<file path="src/rtl/hazard_scoreboard.sv">
// Load-use hazard scoreboard with HALT drain sequencing; optional stall counter via HAZARD_STATS_EN.
// Stall/bubble outputs are combinational; scoreboard and halt FSM advance only on enabled edges.
module hazard_scoreboard #(
    parameter int NB_REG_ADDR  = 5,
    parameter int NB_OP        = 6,
    parameter int LOAD_LATENCY = 1,
    parameter int DRAIN_CYCLES = 4
) (
    input  logic                      i_clk,
    input  logic                      i_reset,
    input  logic                      i_enable,
    input  logic [NB_REG_ADDR-1:0]    i_if_id_rs,
    input  logic [NB_REG_ADDR-1:0]    i_if_id_rt,
    input  logic                      i_if_id_rt_used,
    input  logic [NB_OP-1:0]          i_if_id_op,
    input  logic [NB_REG_ADDR-1:0]    i_id_ex_rt,
    input  logic [NB_OP-1:0]          i_id_ex_op,
    input  logic                      i_id_ex_valid,
    output logic                      o_stall,
    output logic                      o_ctr_reg_src,
    output logic                      o_halt_fetch,
    output logic                      o_halted,
    output logic [2**NB_REG_ADDR-1:0] o_busy_mask
`ifdef HAZARD_STATS_EN
    ,
    output logic [31:0]               o_stall_count
`endif
);

    localparam int NUM_REGS = 2**NB_REG_ADDR;

    localparam logic [NB_OP-1:0] CODE_OP_LB   = NB_OP'(6'b100000);
    localparam logic [NB_OP-1:0] CODE_OP_LH   = NB_OP'(6'b100001);
    localparam logic [NB_OP-1:0] CODE_OP_LW   = NB_OP'(6'b100011);
    localparam logic [NB_OP-1:0] CODE_OP_LBU  = NB_OP'(6'b100100);
    localparam logic [NB_OP-1:0] CODE_OP_LHU  = NB_OP'(6'b100101);
    localparam logic [NB_OP-1:0] CODE_OP_LWU  = NB_OP'(6'b100111);
    localparam logic [NB_OP-1:0] CODE_OP_HALT = NB_OP'(6'b111111);

    localparam logic [2:0] LOAD_INIT  = 3'(LOAD_LATENCY - 1);
    localparam logic [3:0] DRAIN_INIT = 4'(DRAIN_CYCLES - 1);

    localparam logic [1:0] ST_RUN    = 2'd0;
    localparam logic [1:0] ST_DRAIN  = 2'd1;
    localparam logic [1:0] ST_HALTED = 2'd2;

    function automatic logic is_load(input logic [NB_OP-1:0] op);
        return (op == CODE_OP_LB)  || (op == CODE_OP_LH)  || (op == CODE_OP_LW) ||
               (op == CODE_OP_LBU) || (op == CODE_OP_LHU) || (op == CODE_OP_LWU);
    endfunction

    logic [2:0] cnt_q [NUM_REGS];
    logic [2:0] cnt_d [NUM_REGS];
    logic [1:0] state_q, state_d;
    logic [3:0] drain_q, drain_d;

    logic ex_load, ex_hit, sb_hit, halted, accept;

    assign ex_load = i_id_ex_valid & is_load(i_id_ex_op) & (i_id_ex_rt != '0);
    assign ex_hit  = ex_load & ((i_id_ex_rt == i_if_id_rs) |
                                (i_if_id_rt_used & (i_id_ex_rt == i_if_id_rt)));
    assign sb_hit  = ((i_if_id_rs != '0) & (cnt_q[i_if_id_rs] != 3'd0)) |
                     (i_if_id_rt_used & (i_if_id_rt != '0) & (cnt_q[i_if_id_rt] != 3'd0));

    assign halted        = (state_q == ST_HALTED);
    assign o_stall       = (ex_hit | sb_hit) & ~halted;
    assign o_ctr_reg_src = o_stall;
    assign o_halted      = halted;

    // HALT is only taken when it can leave ID, i.e. not while it is being stalled.
    assign accept       = (state_q == ST_RUN) & (i_if_id_op == CODE_OP_HALT) & ~o_stall & i_enable;
    assign o_halt_fetch = (state_q != ST_RUN) | accept;

    always_comb begin
        for (int i = 0; i < NUM_REGS; i++) begin
            cnt_d[i]       = (cnt_q[i] != 3'd0) ? cnt_q[i] - 3'd1 : 3'd0;
            o_busy_mask[i] = (cnt_q[i] != 3'd0);
            if (ex_load && (i_id_ex_rt == NB_REG_ADDR'(i))) begin
                cnt_d[i] = LOAD_INIT;
            end
        end
    end

    always_comb begin
        state_d = state_q;
        drain_d = drain_q;
        case (state_q)
            ST_RUN: begin
                if (accept) begin
                    state_d = ST_DRAIN;
                    drain_d = DRAIN_INIT;
                end
            end
            ST_DRAIN: begin
                if (drain_q <= 4'd1) begin
                    state_d = ST_HALTED;
                    drain_d = 4'd0;
                end else begin
                    drain_d = drain_q - 4'd1;
                end
            end
            default: begin
                state_d = ST_HALTED;
                drain_d = 4'd0;
            end
        endcase
    end

    always_ff @(posedge i_clk) begin
        if (i_reset) begin
            for (int i = 0; i < NUM_REGS; i++) begin
                cnt_q[i] <= 3'd0;
            end
            state_q <= ST_RUN;
            drain_q <= 4'd0;
        end else if (i_enable) begin
            for (int i = 0; i < NUM_REGS; i++) begin
                cnt_q[i] <= cnt_d[i];
            end
            state_q <= state_d;
            drain_q <= drain_d;
        end
    end

`ifdef HAZARD_STATS_EN
    logic [31:0] stall_count_q, stall_count_d;

    always_comb begin
        stall_count_d = stall_count_q;
        if (o_stall && i_enable && !halted && (stall_count_q != 32'hFFFF_FFFF)) begin
            stall_count_d = stall_count_q + 32'd1;
        end
    end

    always_ff @(posedge i_clk) begin
        if (i_reset) begin
            stall_count_q <= 32'd0;
        end else begin
            stall_count_q <= stall_count_d;
        end
    end

    assign o_stall_count = stall_count_q;
`endif

endmodule

</file>
<file path="config.mk">
export PLATFORM = asap7
export DESIGN_NAME = hazard_scoreboard
export DESIGN_NICKNAME = d
export VERILOG_FILES = /design/src/rtl/hazard_scoreboard.sv
export SDC_FILE = /design/constraint.sdc
export NUM_CORES = 1
export LEC_CHECK = 0
export BUFFER_PORTS_ARGS = -buffer_cell BUFx2_ASAP7_75t_R
export CORE_MARGIN = 1.2
export CORE_UTILIZATION = 29
export CORNER = BC
export CTS_CLUSTER_DIAMETER = 8
export DETAILED_ROUTE_END_ITERATION = 16
export GPL_ROUTABILITY_DRIVEN = 0
export HOLD_SLACK_MARGIN = 2.0
export PLACE_DENSITY = 0.51
export SLEW_MARGIN = 20
export SYNTH_ARGS = -nofsm -noshare
export SYNTH_HDL_FRONTEND = slang
export SYNTH_SLANG_ARGS = --single-unit
</file>
<file path="constraint.sdc">
# times in ps, capacitances in fF
create_clock -name i_clk -period 329 [get_ports i_clk]
set_clock_uncertainty 5 [all_clocks]
set_input_delay 49.35 -clock i_clk [delete_from_list [all_inputs] [get_ports i_clk]]
set_output_delay 49.35 -clock i_clk [all_outputs]
set_load 2 [all_outputs]
</file>
==> impl_metrics.tcl, run 1 <==
set metrics [dict create \
    worst-endpoint-arrival_ps 265 \
    area_delta_synth_final_pct 11.54 \
    criticalPathCategory "reg2out" \
    whs_ps 8.734 \
    cellPowerDensity_mw_per_mm2 11920 \
    worstSetupStartpointType "flip-flop" \
    dpl.hpwl_microns 1694 \
    rsz0062_at_grt "yes" \
    drv_slew 0 \
    ioPinCount 68 \
    irDropWorstVdd_uv 3232 \
    outcome "finished clean" \
    grt_max_degree 39 \
    grt_first_pass_wirelength_microns 3479 \
    finalSetupViolCount 0 \
    drive_gt1_share_pct 30.62 \
    syn_area_per_cell_sq_um 0.1206 \
    vias 7035 \
    power_frac_clock_pct 28.7 \
    cts_tree "done" \
    clk_pin_slew_worst_paths_ps 21 \
    synth_async_sr_flop_share_pct 0 \
    crit_cells 8 \
    first_global_vias 6340 \
    nNetsFinal 850 \
    setup-tns-final_ps 0 \
    synth_top_flop_cell "DFFHQNx1" \
    power.share.switching_pct 30.00 \
    rows 64 \
    synth_seq_area_share_pct 32.80 \
    relSlewSlack_pct 59.98 \
    final_util_pct 33.25 \
    netlist_area_sq_um 90.67 \
    power_frac_comb_pct 27.1 \
    die_width_microns 20.08 \
    end_kind "output port" \
    layout_min_cycle_time_ps 319.5 \
    synth_nets 784 \
    cp_max_fo 2 \
    yosys.area.top_type "DFFHQNx1" \
    max_freq_ghz 3.129 \
    min_path_cells 2 \
    port_buffers 66 \
    ant_nets 0 \
    fin_crit_sh_pct 97.13 \
    dpl-instance-area_sq_um 97.37 \
    drtPass1Iterations 4 \
    routedWlPerCell_microns 2.394 \
    dpl_worst_slack_ps 15.98 \
    antenna_cells 0 \
    drtIter0Drc 149 \
    maxCapViolCount 0 \
    syn_inst 752 \
    grt.total_usage_pct 6.808 \
    hold_path.class "in2reg" \
    tightestPinTransition_ps 128.1 \
    intPower_mw 0.8440 \
    stdcell_area_sq_um 101.1 \
    dpl.cell_count 921 \
    hold_violations 0 \
    pwr-share-seq_pct 44.2 \
    m4_length_microns 201 \
    cpMostUsedCell "OA211x2" \
    ys_top_cells_by_area "DFFHQNx1, AO21x1, AND3x1" \
    path_cells "AND3x4, OR3x1, OA211x2, OR4x1, OA211x2, OA21x2, AO21x1, BUFx3" \
    worst_path_max_delay_cell "DFFHQNx2" \
    total_power_mw 1.206 \
    via_per_inst 7.397 \
    dr_wl_m3_microns 1046 \
    layout.cells.non_filler 951 \
    clock_sinks 102 \
    clock_latency_ps 52 \
    synth.distinct_cells 39 \
    htree_levels 3 \
    wl_m2_microns 977 \
    core_sq_um 304.2 \
    numCtsBuffers 9 \
    start_util_pct 29.81 \
    drcViolationCount 0 \
    cp_top_family "compound AO/OA/AOI/OAI gates" \
    required_ps 275 \
    p_leak_nw 64.42 \
    die_y_microns 20.08 \
    fillCellCount 1495 \
    clockBufferDepth 2 \
    grt_overflow 0 \
    die_area_sq_um 403.3 \
    ys_seq_elements 102 \
    p_sw_mw 0.3618 \
    wirelength_microns 2277 \
    ys.warnings.count 1 \
    worstRegToRegCells 9 \
    setup_slack_ps 9.457 \
    cts_root_buf "BUFx4" \
    synth_top_area_share_pct 32.80 \
    crit_buf_inv 1 \
    cpPeakStageDelay_ps 46 \
]
==> power by group through the flow <==
stage | registers, mW | logic [mW] | clock network, mW
after floorplan | 0.550 | 0.260 | 0
after global placement | 0.553 | 0.322 | 0
after detailed placement | 0.553 | 0.323 | 0
after CTS | 0.533 | 0.325 | 0.352
after global routing | 0.536 | 0.344 | 0.364
final | 0.533 | 0.327 | 0.346
==> registers in the layout, summed over array words and instances (netlist names) <==
name	count
cnt_q	96
drain_q	4
state_q	2
==> area by class of cell <==
class                      count  area (sq um)  share of cell area (%)
multi-input combinational    514         53.41                   52.80
sequential                   102         29.80                   29.47
timing repair buffer          96         7.625                   7.539
inverter                      95         4.228                   4.181
tap                          128         3.732                   3.690
clock buffer                  14         2.172                   2.148
clock inverter                 2        0.1750                  0.1730
==> path summary, 6_finish.rpt <==
kind / startpoint / end / slack [ps]
min reg2reg: cnt_q[16][2] / cnt_q[16][2] / 29
max: cnt_q[17][0] / o_halt_fetch / 9
max reg2reg: cnt_q[15][0] / drain_q[1] / 80
min: i_reset / drain_q[3] / 9
==> timing repair <==
item	in CTS	in global routing
hold buffers	0	0
setup buffers	8	6
endpoints found under the setup margin	3	3
resized for setup	3	5
hold endpoints to repair	0	0
cloned	0	0
pin swaps	0	7
==> synth_stat cells (3+ instances only) <==
master	count
DFFHQNx1	102
INVx1	92
AO21x1	79
AND3x1	59
AND2x2	47
NOR2x1	47
OA21x2	43
NAND2x1	33
BUFx2	31
AO221x1	26
OR3x1	26
AND4x1	19
AO32x1	18
AOI211x1	17
AOI21x1	17
OAI21x1	16
XNOR2x2	14
OA211x2	9
OR4x1	9
OR2x2	8
BUFx3	5
BUFx6f	5
OAI22x1	4
NAND3x1	3
OR5x1	3
==> cells in the final DEF (no fill, tap or decap), types with 4 or more instances in the layout <==
| cell type | instances |
|---|---|
| BUFx3 | 28 |
| AO32x1 | 18 |
| BUFx4 | 9 |
| NOR2x1 | 47 |
| AND2x2 | 47 |
| AO21x1 | 79 |
| OR2x2 | 8 |
| OAI21x1 | 16 |
| AOI21x1 | 17 |
| INVx1 | 92 |
| AND3x1 | 57 |
| OA211x2 | 9 |
| OR3x1 | 26 |
| BUFx2 | 65 |
| OAI22x1 | 4 |
| OR4x1 | 9 |
| AND4x1 | 19 |
| OA21x2 | 43 |
| NAND2x1 | 33 |
| AO221x1 | 26 |
| XNOR2x2 | 14 |
| DFFHQNx1 | 98 |
| DFFHQNx2 | 4 |
| AOI211x1 | 17 |
==> kinds of logic (layout without fill, tap and decap cells) <==
logic type / Yosys count / count (layout) / share of synthesized area, %
AO/OA/AOI/OAI: 238 / 238 / 29.83
flip-flops: 102 / 102 / 32.80
XOR/XNOR: 15 / 15 / 2.653
buffers and inverters: 136 / 207 / 8.442
AND/OR/NAND/NOR: 261 / 261 / 26.27
==> per-layer routing <==
layer	up-vias	share of wire [%]	global-route usage [%]
M3	354	46	12.84
M5	0	2.2	1.473
M4	60	8.8	2.553
M2	3838	43	16.31
M6	0	0	0
M1	2783	-	-
M7	-	0	0
(Power assumes the default switching activity.)
==> inputs of run 2 (changes only) <==
--- a/config.mk
+++ b/config.mk
@@ -6,7 +6,6 @@
 export NUM_CORES = 1
 export LEC_CHECK = 0
 export BUFFER_PORTS_ARGS = -buffer_cell BUFx2_ASAP7_75t_R
-export CORE_MARGIN = 1.2
 export CORE_UTILIZATION = 29
 export CORNER = BC
 export CTS_CLUSTER_DIAMETER = 8
==> run 2 against run 1 <==
  * Final area increased by 0.14%
  * Total power grew 0.46%
  * First-iteration DRC count rose by 50%
  * Die area down 3.9%
  * Setup slack worse by 2.4 ps
  * Routed wire length is 0.18% higher
  * Count of clock-buffer cells in the layout shrank 2
  * Maximum frequency decreased by 0.75%
  * Combinational power about the same
  * Sequential cell count unchanged
  * Utilization down 0.46 points
==> impl_metrics.tcl, run 2 (synthesized netlist as in run 1, its figures left out) <==
set metrics [dict create \
    relSlewSlack_pct 59.95 \
    clockBufferDepth 2 \
    cp_top_family "compound AO/OA/AOI/OAI gates" \
    hold_violations 0 \
    via_per_inst 7.452 \
    clk_pin_slew_worst_paths_ps 27 \
    clock_sinks 102 \
    drcViolationCount 0 \
    first_global_vias 6207 \
    cellPowerDensity_mw_per_mm2 11960 \
    worstSetupStartpoint "cnt_q[17][0]" \
    end_kind "output port" \
    ant_nets 0 \
    p_leak_nw 64.36 \
    power_frac_comb_pct 27.1 \
    grt.total_usage_pct 7.075 \
    cpMostUsedCell "OA211x2" \
    worst_path_max_delay_cell "DFFHQNx2" \
    area_delta_synth_final_pct 11.71 \
    cpPeakStageDelay_ps 48 \
    largest-register "cnt_q" \
    finalSetupViolCount 0 \
    rows 65 \
    grt_overflow 0 \
    power_frac_clock_pct 28.9 \
    wirelength_microns 2281 \
    whs_ps 18.75 \
    hold_path.class "in2reg" \
    drtIter0Drc 223 \
    largestRegisters "cnt_q (96), drain_q (4), state_q (2)" \
    crit_buf_inv 1 \
    die_width_microns 19.68 \
    grt_max_degree 50 \
    p_sw_mw 0.3800 \
    dr_wl_m3_microns 1058 \
    dpl_worst_slack_ps 21.97 \
    min_from "i_reset" \
    grt_first_pass_wirelength_microns 3433 \
    layout_common_cells "DFFHQNx1, INVx1, AO21x1" \
    fin_crit_sh_pct 97.86 \
    clock_latency_ps 53 \
    maxCapViolCount 0 \
    start_util_pct 29.35 \
    cp_max_fo 2 \
    routedWlPerCell_microns 2.401 \
    layout_min_cycle_time_ps 322.0 \
    criticalPathCategory "reg2out" \
    rrSetupSlack_ps 78 \
    nNetsFinal 847 \
    intPower_mw 0.8314 \
    worst-endpoint-arrival_ps 268 \
    outcome "finished clean" \
    htree_levels 3 \
    rsz0062_at_grt "yes" \
    die_area_sq_um 387.4 \
    power.share.switching_pct 31.36 \
    cts_root_buf "BUFx4" \
    pwr-share-seq_pct 44.0 \
    numCtsBuffers 9 \
    worstSetupStartpointType "flip-flop" \
    tightestPinTransition_ps 128.2 \
    vias 7079 \
    die_y_microns 19.68 \
    drtPass1Iterations 4 \
    setup_slack_ps 7.027 \
    wl_m2_microns 1015 \
    cts_tree "done" \
    irDropWorstVdd_uv 3068 \
    antenna_cells 0 \
    required_ps 275 \
    largest_reg_flops 96 \
    dpl.hpwl_microns 1668 \
    drive_gt1_share_pct 30.73 \
    layout_commonest_cell "DFFHQNx1" \
    drv_slew 0 \
    port_buffers 66 \
    m4_length_microns 162 \
    r2r_start "cnt_q[17][0]" \
    ioPinCount 68 \
    max_freq_ghz 3.106 \
    hold_buffers 0 \
    path_cells "AND3x4, OR3x1, OA211x2, OR4x1, OA211x2, OA21x2, AO21x1, BUFx3" \
    core_sq_um 309.0 \
]
[run 2: cell count changes in the layout (fill, tap and decap cells not counted), moves of 2 or more]
cell	before	now
BUFx12	3	0
BUFx3	28	25
DFFHQNx1	98	96
DFFHQNx2	4	6
[run 2: worst reg2reg max path: cells and delay by family (launching register included)]
family | cells | stage delay [ps]
buffers and inverters | 1 | 15
AND/OR/NAND/NOR | 3 | 63
AO/OA/AOI/OAI | 5 | 107
flip-flops | 1 | 48
[run 2: final timing paths]
path                       end  cells after the start
setup / recovery  o_halt_fetch                      8
hold / removal    cnt_q[10][2]                      2
setup reg to reg    drain_q[3]                      9
hold reg to reg   cnt_q[16][2]                      1
[run 2: cell type report]
type / instances / area (sq um)
fillers: 1477 / 207.7
multi-input cells: 514 / 53.52
flip-flops and latches: 102 / 29.83
repair buffers: 93 / 7.334
inverters: 95 / 4.228
well taps: 130 / 3.791
clock buffers: 12 / 1.910
clock inverters: 4 / 0.6707
[run 2: through the flow]
step | std cells | TNS (ps) | cell area (sq um) | utilization (%) | total power [mW]
floorplan | 752 | 0 | 90.67 | - | 0.8092
global placement | 921 | 0 | 97.19 | 31.46 | 0.8748
detailed placement | 921 | 0 | 97.19 | 31.46 | 0.8748
CTS | 945 | 0 | 100.6 | 32.56 | 1.212
global route | 950 | -1.470 | 101.3 | 32.78 | 1.247
finish | 950 | 0 | 101.3 | 32.78 | 1.211
[run 2: what timing repair did]
action	4_1_cts	5_1_grt
endpoints found under the setup margin	3	3
hold endpoints to repair	0	0
setup buffers	8	5
gates resized for setup	3	10
pin swaps	0	10
[run 2: layer usage]
layer / share of wire, % / GRT usage (%)
M7: 0 / 0
M3: 46 / 13.28
M2: 44 / 18.10
M6: 0 / 0
M5: 1.9 / 1.458
M4: 7.1 / 1.587
[run 2: power by group through the flow]
stage                     Combinational [mW]  Clock, mW  Sequential, mW
after floorplan                        0.260          0           0.550
after CTS                              0.324      0.355           0.533
final                                  0.329      0.350           0.533
after global placement                 0.322          0           0.553
after global routing                   0.344      0.368           0.535
after detailed placement               0.322          0           0.553
